==> src/rtl/alu_share_arbiter_pkg.sv <==
// Shared definitions for the two-requester ALU arbiter: opcodes, FSM states
// and the default datapath width.
package alu_share_arbiter_pkg;

  localparam int WIDTH_DEF = 32;

  localparam logic [2:0] ALU_ADD = 3'd0;
  localparam logic [2:0] ALU_SUB = 3'd1;
  localparam logic [2:0] ALU_AND = 3'd2;
  localparam logic [2:0] ALU_OR  = 3'd3;
  localparam logic [2:0] ALU_SRL = 3'd4;
  localparam logic [2:0] ALU_SRA = 3'd5;

  typedef enum logic {
    IDLE = 1'b0,
    HOLD = 1'b1
  } state_e;

endpackage

==> src/rtl/alu_share_arbiter_alu_core.sv <==
// Purely combinational ALU shared by both requesters. Opcodes 6 and 7 are
// illegal: they raise err and force the result to zero.
module alu_core
  import alu_share_arbiter_pkg::*;
#(
  parameter int WIDTH = WIDTH_DEF
) (
  input  logic [WIDTH-1:0] a,
  input  logic [WIDTH-1:0] b,
  input  logic [2:0]       op,
  output logic [WIDTH-1:0] c,
  output logic             err
);

  localparam int SHW = $clog2(WIDTH);

  logic [SHW-1:0] shamt;

  assign shamt = b[SHW-1:0];

  always_comb begin
    c   = '0;
    err = 1'b0;
    case (op)
      ALU_ADD: c = a + b;
      ALU_SUB: c = a - b;
      ALU_AND: c = a & b;
      ALU_OR:  c = a | b;
      ALU_SRL: c = a >> shamt;
      ALU_SRA: c = $signed(a) >>> shamt;
      default: err = 1'b1;
    endcase
  end

endmodule

==> src/rtl/alu_share_arbiter.sv <==
// Time-shares one combinational ALU between two valid/ready requesters and
// holds the registered result until the consumer takes it.
module alu_share_arbiter
  import alu_share_arbiter_pkg::*;
#(
  parameter int WIDTH = WIDTH_DEF,
  parameter bit RR_EN = 1'b1
) (
  input  logic             clk,
  input  logic             rst_n,
  input  logic             req0_valid,
  output logic             req0_ready,
  input  logic [2:0]       req0_op,
  input  logic [WIDTH-1:0] req0_a,
  input  logic [WIDTH-1:0] req0_b,
  input  logic             req1_valid,
  output logic             req1_ready,
  input  logic [2:0]       req1_op,
  input  logic [WIDTH-1:0] req1_a,
  input  logic [WIDTH-1:0] req1_b,
  output logic             rsp_valid,
  input  logic             rsp_ready,
  output logic             rsp_id,
  output logic [WIDTH-1:0] rsp_data,
  output logic             rsp_err
);

  state_e           state_q, state_d;
  logic             last_grant_q, last_grant_d;
  logic             rsp_valid_q, rsp_valid_d;
  logic             rsp_id_q, rsp_id_d;
  logic [WIDTH-1:0] rsp_data_q, rsp_data_d;
  logic             rsp_err_q, rsp_err_d;

  logic             grant_valid;
  logic             grant_id;
  logic [WIDTH-1:0] alu_a;
  logic [WIDTH-1:0] alu_b;
  logic [2:0]       alu_op;
  logic [WIDTH-1:0] alu_c;
  logic             alu_err;

  // Grants depend only on state and the request valids, never on rsp_ready.
  always_comb begin
    grant_valid = 1'b0;
    grant_id    = 1'b0;
    if (rst_n && (state_q == IDLE)) begin
      if (req0_valid && req1_valid) begin
        grant_valid = 1'b1;
        grant_id    = RR_EN ? ~last_grant_q : 1'b0;
      end else if (req0_valid) begin
        grant_valid = 1'b1;
        grant_id    = 1'b0;
      end else if (req1_valid) begin
        grant_valid = 1'b1;
        grant_id    = 1'b1;
      end
    end
  end

  assign req0_ready = grant_valid & ~grant_id;
  assign req1_ready = grant_valid &  grant_id;

  assign alu_a  = grant_id ? req1_a  : req0_a;
  assign alu_b  = grant_id ? req1_b  : req0_b;
  assign alu_op = grant_id ? req1_op : req0_op;

  alu_core #(
    .WIDTH(WIDTH)
  ) u_alu (
    .a  (alu_a),
    .b  (alu_b),
    .op (alu_op),
    .c  (alu_c),
    .err(alu_err)
  );

  always_comb begin
    state_d      = state_q;
    last_grant_d = last_grant_q;
    rsp_valid_d  = rsp_valid_q;
    rsp_id_d     = rsp_id_q;
    rsp_data_d   = rsp_data_q;
    rsp_err_d    = rsp_err_q;
    case (state_q)
      IDLE: begin
        if (grant_valid) begin
          state_d      = HOLD;
          last_grant_d = grant_id;
          rsp_valid_d  = 1'b1;
          rsp_id_d     = grant_id;
          rsp_data_d   = alu_c;
          rsp_err_d    = alu_err;
        end
      end
      HOLD: begin
        if (rsp_ready) begin
          state_d     = IDLE;
          rsp_valid_d = 1'b0;
        end
      end
      default: state_d = IDLE;
    endcase
  end

  // last_grant resets to 1 so requester 0 wins the first tie.
  always_ff @(posedge clk or negedge rst_n) begin
    if (!rst_n) begin
      state_q      <= IDLE;
      last_grant_q <= 1'b1;
      rsp_valid_q  <= 1'b0;
      rsp_id_q     <= 1'b0;
      rsp_data_q   <= '0;
      rsp_err_q    <= 1'b0;
    end else begin
      state_q      <= state_d;
      last_grant_q <= last_grant_d;
      rsp_valid_q  <= rsp_valid_d;
      rsp_id_q     <= rsp_id_d;
      rsp_data_q   <= rsp_data_d;
      rsp_err_q    <= rsp_err_d;
    end
  end

  assign rsp_valid = rsp_valid_q;
  assign rsp_id    = rsp_id_q;
  assign rsp_data  = rsp_data_q;
  assign rsp_err   = rsp_err_q;

endmodule

==> config.mk <==
export PLATFORM = ihp-sg13g2
export DESIGN_NAME = alu_share_arbiter
export DESIGN_NICKNAME = d
export VERILOG_FILES = /design/src/rtl/alu_share_arbiter_pkg.sv /design/src/rtl/alu_share_arbiter_alu_core.sv /design/src/rtl/alu_share_arbiter.sv
export SDC_FILE = /design/constraint.sdc
export NUM_CORES = 1
export LEC_CHECK = 0
export ABC_AREA = 0
export BUFFER_PORTS_ARGS = -buffer_cell sg13g2_buf_2
export CORE_MARGIN = 22
export CORE_UTILIZATION = 50
export DETAILED_ROUTE_END_ITERATION = 7
export PLACE_DENSITY_LB_ADDON = 0.15
export SLEW_MARGIN = 15
export SYNTH_ARGS = -nofsm -noshare
export SYNTH_HDL_FRONTEND = slang
export SYNTH_SLANG_ARGS = --single-unit
==> constraint.sdc <==
create_clock -name clk -period 4.39 [get_ports clk]
set_clock_uncertainty 0.15 [all_clocks]
set_input_delay 0.878 -clock clk [delete_from_list [all_inputs] [get_ports clk]]
set_output_delay 0.878 -clock clk [all_outputs]
set_load 0.03 [all_outputs]
==> Implementation_results.wiki, run 1 <==
{| class="wikitable"
! Metric !! Value
|-
| Clk buf depth || 2
|-
| First-pass iteration count of the detailed router || 5
|-
| Final count of negative-setup-slack endpoints || 0
|-
| Metal2 wire length || 21.42 mm
|-
| # DRC || 0
|-
| Starting utilization of the core area || 51.11%
|-
| Die Area || 0.04734 mm²
|-
| Logic gate share of total power || 57.9%
|-
| Area overhead of the layout relative to synthesis || 12.12%
|-
| Number of filler instances in the final layout || 1791
|-
| Nets || 1668
|-
| Total routing usage reported by global routing || 12.45%
|-
| Top cells by area, synth || mux2_1 (14%), dfrbpq_1 (12%), o21ai_1 (9.8%), a21oi_1 (8.3%), xnor2_1 (7.1%)
|-
| Time the final worst path needs with I/O delays and setup || 4.231 ns
|-
| Switching power || 0.8383 mW
|-
| Worst hold path type || reg2reg
|-
| CTS tree || built
|-
| Total gr overflow || 0
|-
| Vias in the first global route || 9989
|-
| Pre-CTS setup slack || -0.08335 ns
|-
| WS Path Type || in2reg
|-
| Metal4 wire len || 2.990 mm
|-
| Required arrival time at the worst endpoint || 4.29 ns
|-
| Post-synthesis area per instance || 11.31 µm²
|-
| Fraction of final layout cells sized beyond drive strength 1 || 13.53%
|-
| Internal reg-to-reg setup slack || 0.76 ns
|-
| Endpoints failing hold || 0
|-
| Total Routed Length || 45.73 mm
|-
| Highest Signal Layer || Metal5
|-
| Worst setup EP type || register
|-
| Cell count after synthesis || 1332
|-
| CP Buf/Inv Count || 7
|-
| Largest net degree at the start of global routing || 9
|-
| Transition at the pin with the smallest max-transition slack || 0.5236 ns
|-
| Switching share of total power || 41.32%
|-
| Multiplexer share of the synthesized area || 15.24%
|-
| Die Wd || 217.6 µm
|-
| Violation count after the first detailed-routing iteration || 742
|-
| Insertion delay of the later-clocked pin in the worst-skew pair || 0.17 ns
|-
| Ratio of final minimum period to clock period || 96.37%
|-
| Part of the power in the clock network || 11.7%
|-
| IO Count || 176
|-
| Worst-case headroom to the max-slew limit || 79.12%
|-
| Slowest library cell on the worst path || nor4_2
|-
| Final worst slack || 0.1593 ns
|-
| Leakage power of the design || 855.9 nW
|-
| RSZ-0062 raised after global routing || true
|-
| Top post-synthesis cells by count || o21ai_1 (163), a21oi_1 (138), nand2_1 (131), nor2_1 (117), mux2_1 (116)
|-
| Power density over cell area || 120.1 mW/mm²
|-
| Dominant combinational cell family by area after synthesis || compound AO/OA/AOI/OAI gates
|-
| Reported max-cap violation count || 0
|-
| VDD IR-drop max || 0.004878 V
|-
| Number of nets with antenna violations after detailed routing || 0
|-
| Antenna cell count || 0
|-
| Critical path peak fanout || 8
|-
| Post-route core utilization || 57.30%
|-
| Level count of the clock H-tree || 3
|-
| Max frequency || 0.2364 GHz
|-
| Fraction of synthesized cell area taken by the top area cell type || 13.97%
|-
| Largest area contributor in the netlist || mux2_1
|-
| Die span in y || 217.6 µm
|-
| Routed wire length per instance || 29.89 µm
|-
| Tap cells || 0
|-
| Overall Power || 2.029 mW
|-
| Max-slew violation total from the final report || 0
|-
| Count of hold buffers inserted by post-cts repair || 0
|-
| Number of port buffers || 175
|-
| Most used standard cell by instance count after synthesis || o21ai_1
|-
| Post-detail-place hpwl || 39.19 mm
|-
| Number of distinct library cell variants in the gate-level netlist after synthesis || 35
|-
| Number of antenna violations at the first check in global routing || 0
|-
| Part of the power in registers || 30.4%
|-
| Post-synthesis xor/xnor area fraction || 8.865%
|-
| Slowest stage delay, CP || 0.25 ns
|-
| Weighted congestion at the end of routability-driven global placement || 0.5977
|-
| Sink Count || 37
|-
| Outcome || finished clean
|-
| Flip-flop cell with the highest count after synthesis || dfrbpq_1
|-
| Number of vias per cell after detailed routing || 6.711
|-
| Number of warnings printed during yosys synthesis || 1
|-
| Complex-gate fraction of the synthesized area || 27.73%
|-
| Startpoint type of the worst setup path || primary input
|-
| Top Family by Delay on Critical Path || compound AO/OA/AOI/OAI gates
|-
| Max-fanout violation count || 0
|-
| Worst path arrival time || 4.13 ns
|-
| Via count || 10270
|-
| Syn nets || 1471
|-
| Fraction of the mapped netlist area in simple logic gates || 26.14%
|-
| Sequential share of the synthesized area || 12.03%
|-
| Synthesis-stage register bit count || 37
|-
| CTS root buffer || buf_8
|-
| Global-route wire length before repair || 68.55 mm
|-
| Clock buffer count from CTS || 9
|-
| Core footprint || 0.02947 mm²
|-
| Internal portion of total power || 1.190 mW
|-
| Total standard cell area after synthesis || 0.01506 mm²
|-
| Routed length on Metal3 || 21.24 mm
|-
| Register clock-pin slew on the reported worst setup and hold paths || 0.03 ns
|-
| Standard-cell rows || 45
|}
## logic make-up after synthesis
kind of cell	Yosys count
DFF	37
xor gates and xnor gates	92
AOI/OAI and AO/OA	413
muxes	121
and+or+nand+nor	467
buffers and inverters	202
## registers in the layout, indices dropped and copies added (netlist names)
register / count
last_grant_q: 1
rsp_data: 32
rsp_err: 1
rsp_id: 1
rsp_valid: 1
state_q: 1
## per-stage QoR
step	area (µm²)	hold WS (ns)	cells	setup TNS [ns]
floorplan	15070	0.1402	1332	0
global placement	16620	0.1216	1517	-0.02416
detailed placement	16620	0.1278	1517	-0.1144
CTS	16850	0.1359	1529	0
global route	16890	0.1516	1530	-0.05634
finish	16890	0.1328	1530	0
## cell type report
type | count | area [µm²] | share of cell area [%]
clock inverter | 3 | 16.33 | 0.09668
clock buffer | 9 | 212.3 | 1.257
timing repair buffer | 320 | 2700 | 15.98
inverter | 68 | 375.6 | 2.224
multi-input combinational | 1093 | 11770 | 69.71
sequential | 37 | 1813 | 10.73
## per-layer routing
layer	global-route usage, %	vias to the layer above
Metal3	20.72	443
Metal1	-	5069
Metal4	0.2884	17
Metal2	29.76	4739
Metal5	0	-
## worst paths after layout
check / cells after the start / to / startpoint
max: 25 / rsp_data[28] / rst_n
min: 2 / rsp_data[14] / rsp_data[14]
max reg2reg: 23 / rsp_data[28] / last_grant_q
min reg2reg: 2 / rsp_data[14] / rsp_data[14]
max in group asynchronous: 5 / rsp_data[10] / rst_n
min in group asynchronous: 2 / rsp_data[31] / rst_n
## cells in the final DEF, fill, tap and decap left out, drive strengths merged, types with 9 or more instances in the layout
master / synthesis / final
nor3: 38 / 38
a22oi: 33 / 33
a21oi: 140 / 140
nand2b: 27 / 27
nor4: 15 / 15
buf: 134 / 329
a221oi: 45 / 45
nand3: 37 / 37
a21o: 32 / 32
and2: 35 / 35
nand2: 131 / 131
xnor2: 74 / 74
nor2b: 18 / 18
nand3b: 9 / 9
mux2: 116 / 116
or2: 21 / 21
dfrbpq: 37 / 37
o21ai: 163 / 163
nor2: 117 / 117
xor2: 18 / 18
inv: 68 / 71
## power groups by stage
| stage | clock network (mW) | logic (mW) | registers [mW] |
|---|---|---|---|
| finish | 0.238 | 1.17 | 0.616 |
| global route | 0.256 | 1.28 | 0.626 |
| CTS | 0.241 | 1.16 | 0.618 |
| detailed placement | 0 | 1.15 | 0.620 |
| global placement | 0 | 1.14 | 0.618 |
| floorplan | 0 | 0.707 | 0.705 |
## worst register-to-register path, stage by stage (launching register included)
cell	delay (ns)
dfrbpq_1	0.18
nand2b_1	0.14
nand3_1	0.13
buf_8	0.12
buf_1	0.19
buf_1	0.21
and2_1	0.15
a22oi_1	0.06
a22oi_1	0.23
a21oi_1	0.14
nor4_2	0.25
o21ai_1	0.17
nand3_1	0.08
nand4_1	0.21
a221oi_1	0.20
buf_2	0.14
o21ai_1	0.10
buf_1	0.10
nand2_1	0.04
and2_1	0.11
a21oi_1	0.08
xor2_1	0.11
a221oi_1	0.16
a21oi_1	0.06
## timing repair
action,in CTS,in global routing
resized for setup,0,4
setup buffers,0,1
endpoints found under the setup margin,0,5
No activity file was read; power rests on OpenSTA's default activity.
==> inputs of run 2 (changes only) <==
- PLACE_DENSITY: unset -> 0.81
- PLACE_DENSITY_LB_ADDON: 0.15 -> unset
==> run 2 against run 1 <==
Effect of this change: first-iteration DRC count grew 33%; largest power group unchanged; clock power barely moved; critical path depth down 2; global-route usage decreased by 0.36 points; highest routed layer unchanged; cell area increased by 0.81%; register-to-register slack gained 0.07 ns; count of clock-buffer cells in the layout is the same; total power about the same; via count is 1.7% higher; sequential power about the same; sequential share of layout area shrank 0.086 points; critical path type unchanged; maximum frequency is 0.25% higher.
==> Implementation_results.wiki, run 2 (synthesis gave the netlist of run 1 again) <==
{| class="wikitable"
! Metric !! Value
|-
| Register clock-pin slew on the reported worst setup and hold paths || 0.03 ns
|-
| Metal2 wire length || 20.19 mm
|-
| Die span in y || 217.6 µm
|-
| Number of antenna violations at the first check in global routing || 0
|-
| VDD IR-drop max || 0.004137 V
|-
| Cell area reported after detailed placement || 0.01675 mm²
|-
| Max-fanout violation count || 0
|-
| Number of port buffers || 175
|-
| Max-slew violation total from the final report || 0
|-
| FF-to-FF Start || last_grant_q
|-
| Pre-CTS setup slack || 0.003463 ns
|-
| Critical path peak fanout || 8
|-
| Reported max-cap violation count || 0
|-
| Violation count after the first detailed-routing iteration || 985
|-
| Overall Power || 2.030 mW
|-
| Via count || 10440
|-
| WS Path Type || in2reg
|-
| Number of cells traversed by the worst hold path || 2
|-
| CTS tree || built
|-
| Number of vias per cell after detailed routing || 6.754
|-
| Transition at the pin with the smallest max-transition slack || 0.5564 ns
|-
| Vias in the first global route || 9954
|-
| Fraction of final layout cells sized beyond drive strength 1 || 13.32%
|-
| Endpoints failing hold || 0
|-
| Final design instance area without fill || 0.01703 mm²
|-
| Post-detail-place hpwl || 38.15 mm
|-
| Power density over cell area || 119.3 mW/mm²
|-
| Die Area || 0.04734 mm²
|-
| Worst hold margin || 0.1339 ns
|-
| Insertion delay of the later-clocked pin in the worst-skew pair || 0.17 ns
|-
| Ratio of final minimum period to clock period || 96.13%
|-
| Number of nets with antenna violations after detailed routing || 0
|-
| Total gr overflow || 0
|-
| Max reg flops || 32
|-
| Worst Min Path Start || rsp_data[5]
|-
| Total routing usage reported by global routing || 12.09%
|-
| Startpoint type of the worst setup path || primary input
|-
| Worst setup EP type || register
|-
| Post-route core utilization || 57.77%
|-
| First-pass iteration count of the detailed router || 5
|-
| Final count of negative-setup-slack endpoints || 0
|-
| CTS root buffer || buf_8
|-
| Clk buf depth || 2
|-
| IO Count || 176
|-
| Core footprint || 0.02947 mm²
|-
| Nets || 1684
|-
| Global-route wire length before repair || 67.08 mm
|-
| Routed length on Metal3 || 20.20 mm
|-
| Worst hold path type || reg2reg
|-
| Internal reg-to-reg setup slack || 0.83 ns
|-
| Worst path arrival time || 4.09 ns
|-
| RR Endpoint || rsp_data[31]
|-
| Metal4 wire len || 3.937 mm
|-
| Total Routed Length || 44.45 mm
|-
| Max frequency || 0.2370 GHz
|-
| Hold Crit Endpoint || rsp_data[5]
|-
| Weighted congestion at the end of routability-driven global placement || 0.5877
|-
| Standard-cell rows || 45
|-
| Highest Signal Layer || Metal5
|-
| Largest net degree at the start of global routing || 9
|-
| Leading cell type in the layout, fill and taps excluded || buf_2
|-
| Worst-case headroom to the max-slew limit || 77.81%
|-
| Time the final worst path needs with I/O delays and setup || 4.220 ns
|-
| Most used cells in the layout excluding fill and tap cells || buf_2 (182), o21ai_1 (163), buf_1 (148), a21oi_1 (138), nand2_1 (131)
|-
| Tap cells || 0
|-
| Antenna cell count || 0
|-
| Routed wire length per instance || 28.75 µm
|-
| Final worst slack || 0.1698 ns
|-
| Sink Count || 37
|-
| Logic depth of the worst register-to-register path || 22
|-
| Required arrival time at the worst endpoint || 4.26 ns
|-
| Area overhead of the layout relative to synthesis || 13.02%
|-
| Die Wd || 217.6 µm
|-
| Clock buffer count from CTS || 9
|-
| Starting utilization of the core area || 51.11%
|-
| Level count of the clock H-tree || 3
|-
| # DRC || 0
|-
| Outcome || finished clean
|-
| Leakage power of the design || 846.2 nW
|}
run 2: changes by cell type in the layout (fill, tap and decap cells not counted), sizes merged:
| cell | change |
|---|---|
| buf | +16 |
run 2: final cells by class:
type,instances,area [µm²]
clock buffer,9,212.3
clock inverter,3,16.33
fill,1798,12450
inverter,68,375.6
multi-input combinational,1093,11750
sequential,37,1813
timing repair buffer,336,2858
run 2: critical path, stage by stage:
cell,delay [ns]
buf_2,0.08
nor2b_2,0.18
nand3_1,0.16
buf_8,0.13
inv_4,0.05
mux2_1,0.17
buf_1,0.14
nor4_1,0.19
a21oi_1,0.14
mux2_1,0.17
or3_1,0.16
a221oi_1,0.16
a21oi_1,0.11
o21ai_1,0.17
a221oi_1,0.07
buf_1,0.10
o21ai_1,0.15
a21oi_1,0.10
a221oi_1,0.25
a21oi_2,0.12
o21ai_1,0.13
mux2_1,0.18
a221oi_1,0.08
run 2: power breakdown:
| group | total, mW | internal [mW] | switching, mW |
|---|---|---|---|
| combinational | 1.18 | 0.457 | 0.719 |
| sequential | 0.615 | 0.585 | 0.0308 |
| clock | 0.238 | 0.152 | 0.0855 |
run 2: worst max-delay path by stage:
| stage | start | endpoint | slack (ns) | depth (start not counted) |
|---|---|---|---|---|
| 6_report | rst_n | rsp_data[31] | 0.17 | 23 |
| 5_1_grt | rst_n | rsp_data[31] | -0.001 | 23 |
| 4_1_cts | rst_n | rsp_data[31] | 0.17 | 23 |
| 3_5_place_dp | rst_n | rsp_data[31] | 0.003 | 23 |
| 3_3_place_gp | req0_b[3] | rsp_data[31] | 0.08 | 19 |
| 2_1_floorplan | rst_n | rsp_data[31] | 0.51 | 22 |
run 2: layer usage:
layer   global-route usage, %  up-vias
Metal3                  19.52      589
Metal1                      -     5099
Metal4                 0.9675       24
Metal2                  29.02     4730
Metal5                      0        -
run 2: per-stage QoR:
step | setup TNS, ns | std cells
2_1_floorplan | 0 | 1332
3_3_place_gp | 0 | 1529
3_5_place_dp | 0 | 1529
4_1_cts | 0 | 1541
5_1_grt | -0.001115 | 1546
6_report | 0 | 1546
run 2: repair_timing:
action,4_1_cts,5_1_grt
hold buffers,0,0
resized for setup,0,4
endpoints found under the setup margin,0,3
setup buffers,0,5
==> inputs of run 3 (changes only) <==
==> constraint.sdc (replaced) <==
create_clock -name clk -period 4.39 [get_ports clk]
set_clock_uncertainty 0.15 [all_clocks]
set_input_delay 0.2195 -clock clk [delete_from_list [all_inputs] [get_ports clk]]
set_output_delay 0.2195 -clock clk [all_outputs]
set_load 0.03 [all_outputs]
==> run 3 against run 2 <==
Effect of this change: cell area down 2.3%; wire length down 0.56%; total power down 0.62%; global-route usage down 0.12 points; utilization down 1.3 points; maximum frequency up 5.5%; combinational power about the same; clock power about the same; sequential share of layout area up 0.25 points; sequential cell count unchanged; worst setup slack better by 0.22 ns; non-clock buffer count down 41; highest routed layer unchanged.
==> Implementation_results.wiki, run 3 (synthesis gave the netlist of run 1 again) <==
{| class="wikitable"
! Metric !! Value
|-
| Max-fanout violation count || 0
|-
| Leading cell type in the layout, fill and taps excluded || buf_2
|-
| FF-to-FF Start || last_grant_q
|-
| Post-detail-place hpwl || 38.15 mm
|-
| Pre-CTS setup slack || 0.3139 ns
|-
| Startpoint type of the worst setup path || primary input
|-
| RSZ-0062 raised after global routing || false
|-
| Number of filler instances in the final layout || 1835
|-
| Tap cells || 0
|-
| Sink Count || 37
|-
| Post-route core utilization || 56.43%
|-
| Overall Power || 2.018 mW
|-
| VDD IR-drop max || 0.003040 V
|-
| Level count of the clock H-tree || 3
|-
| Resize count post-CTS || 0
|-
| Ratio of final minimum period to clock period || 91.12%
|-
| Clock buffer count from CTS || 9
|-
| Outcome || finished clean
|-
| Starting utilization of the core area || 51.11%
|-
| Power density over cell area || 121.3 mW/mm²
|-
| Most used cells in the layout excluding fill and tap cells || buf_2 (181), o21ai_1 (163), a21oi_1 (138), nand2_1 (131), nor2_1 (117)
|-
| Final count of negative-setup-slack endpoints || 0
|-
| Max reg flops || 32
|-
| Transition at the pin with the smallest max-transition slack || 0.5847 ns
|-
| Core footprint || 0.02947 mm²
|-
| Total Routed Length || 44.20 mm
|-
| Sequential cell area || 0.001813 mm²
|-
| Register clock-pin slew on the reported worst setup and hold paths || 0.02 ns
|-
| Nets || 1643
|-
| Logic depth of the worst register-to-register path || 21
|-
| Violation count after the first detailed-routing iteration || 1031
|-
| Post-CTS setup buffer count || 0
|-
| Standard-cell rows || 45
|-
| First-pass iteration count of the detailed router || 5
|-
| Total routing usage reported by global routing || 11.97%
|-
| Insertion delay of the later-clocked pin in the worst-skew pair || 0.17 ns
|-
| RR Endpoint || rsp_data[31]
|-
| Metal2 wire length || 20.42 mm
|-
| Multi-input combinational cell area || 0.01175 mm²
|-
| Internal reg-to-reg setup slack || 0.39 ns
|-
| CTS tree || built
|-
| WS Path Type || in2reg
|-
| Time the final worst path needs with I/O delays and setup || 4.000 ns
|-
| Weighted congestion at the end of routability-driven global placement || 0.5816
|-
| CTS root buffer || buf_8
|-
| IO Count || 176
|-
| Via count || 10410
|-
| Critical path peak fanout || 8
|-
| Largest net degree at the start of global routing || 9
|-
| Number of vias per cell after detailed routing || 6.919
|-
| Die Area || 0.04734 mm²
|-
| CP endpoint || rsp_data[31]
|-
| Endpoints failing hold || 0
|-
| Total gr overflow || 0
|-
| Vias in the first global route || 9773
|-
| Number of port buffers || 175
|-
| Number of nets with antenna violations after detailed routing || 0
|-
| Max-slew violation total from the final report || 0
|-
| Die span in y || 217.6 µm
|-
| Worst hold path type || in2reg
|-
| Highest Signal Layer || Metal5
|-
| Final worst slack || 0.3897 ns
|-
| Number of antenna violations at the first check in global routing || 0
|-
| Metal4 wire len || 3.752 mm
|-
| Worst path arrival time || 3.87 ns
|-
| Reported max-cap violation count || 0
|-
| Area overhead of the layout relative to synthesis || 10.41%
|-
| Count of hold buffers inserted by post-cts repair || 0
|-
| Die Wd || 217.6 µm
|-
| Leakage power of the design || 861.8 nW
|-
| Routed wire length per instance || 29.37 µm
|-
| Worst setup EP type || register
|-
| Max frequency || 0.2500 GHz
|-
| Number of cells traversed by the worst hold path || 2
|-
| Critical Path Start || rst_n
|-
| # DRC || 0
|-
| Antenna cell count || 0
|-
| Clk buf depth || 2
|-
| Global-route wire length before repair || 66.79 mm
|-
| Required arrival time at the worst endpoint || 4.26 ns
|-
| Routed length on Metal3 || 19.89 mm
|-
| Worst-case headroom to the max-slew limit || 76.68%
|-
| Worst Min Path Start || rsp_ready
|-
| Final-layout setup total negative slack || 0 ns
|-
| Fraction of final layout cells sized beyond drive strength 1 || 13.02%
|}
[run 3: changes by cell type in the layout (fill, tap and decap cells not counted), sizes merged]
| cell | before | now |
|---|---|---|
| buf | 345 | 304 |
[run 3: power breakdown]
group	internal, mW	switching, mW	total (mW)
Sequential	0.585	0.0310	0.616
Clock	0.152	0.0857	0.238
Combinational	0.443	0.720	1.16
[run 3: how the worst min path moves through the flow]
stage | slack (ns) | to
finish | 0.04 | state_q
global route | 0.05 | state_q
CTS | 0.04 | state_q
detailed placement | 0.13 | rsp_data[4]
global placement | 0.12 | rsp_data[14]
floorplan | 0.14 | last_grant_q
[run 3: area by class of cell]
type                    count  area share [%]
clock buffers               9           1.276
clock inverters             3         0.09818
inverters                  68           2.258
multi-input cells        1093           70.62
flip-flops and latches     37           10.90
repair buffers            295           14.85
[run 3: metrics by stage]
step	cells	hold slack, ns	instance area, µm²
4_1_cts	1505	0.03717	16630
5_1_grt	1505	0.05464	16630
6_report	1505	0.04361	16630
3_5_place_dp	1493	0.1276	16400
2_1_floorplan	1332	0.1402	15070
3_3_place_gp	1493	0.1240	16400
[run 3: critical path: stages]
cell	delay, ns
buf_2	0.10
nor2b_2	0.17
nand3_1	0.18
buf_1	0.18
buf_2	0.17
mux2_1	0.24
buf_1	0.20
nand3_1	0.15
nor4_1	0.22
nand2b_1	0.29
nor2_1	0.24
a21oi_1	0.13
xnor2_1	0.16
nand2_1	0.08
nand2_1	0.07
o21ai_1	0.19
a21oi_1	0.13
a221oi_1	0.24
a21oi_2	0.12
o21ai_1	0.12
mux2_1	0.18
a221oi_1	0.08
[run 3: routing by layer]
layer / GRT usage [%] / vias up
Metal5: 0 / -
Metal2: 29.13 / 4770
Metal3: 19.25 / 607
Metal1: - / 5017
Metal4: 0.6605 / 19
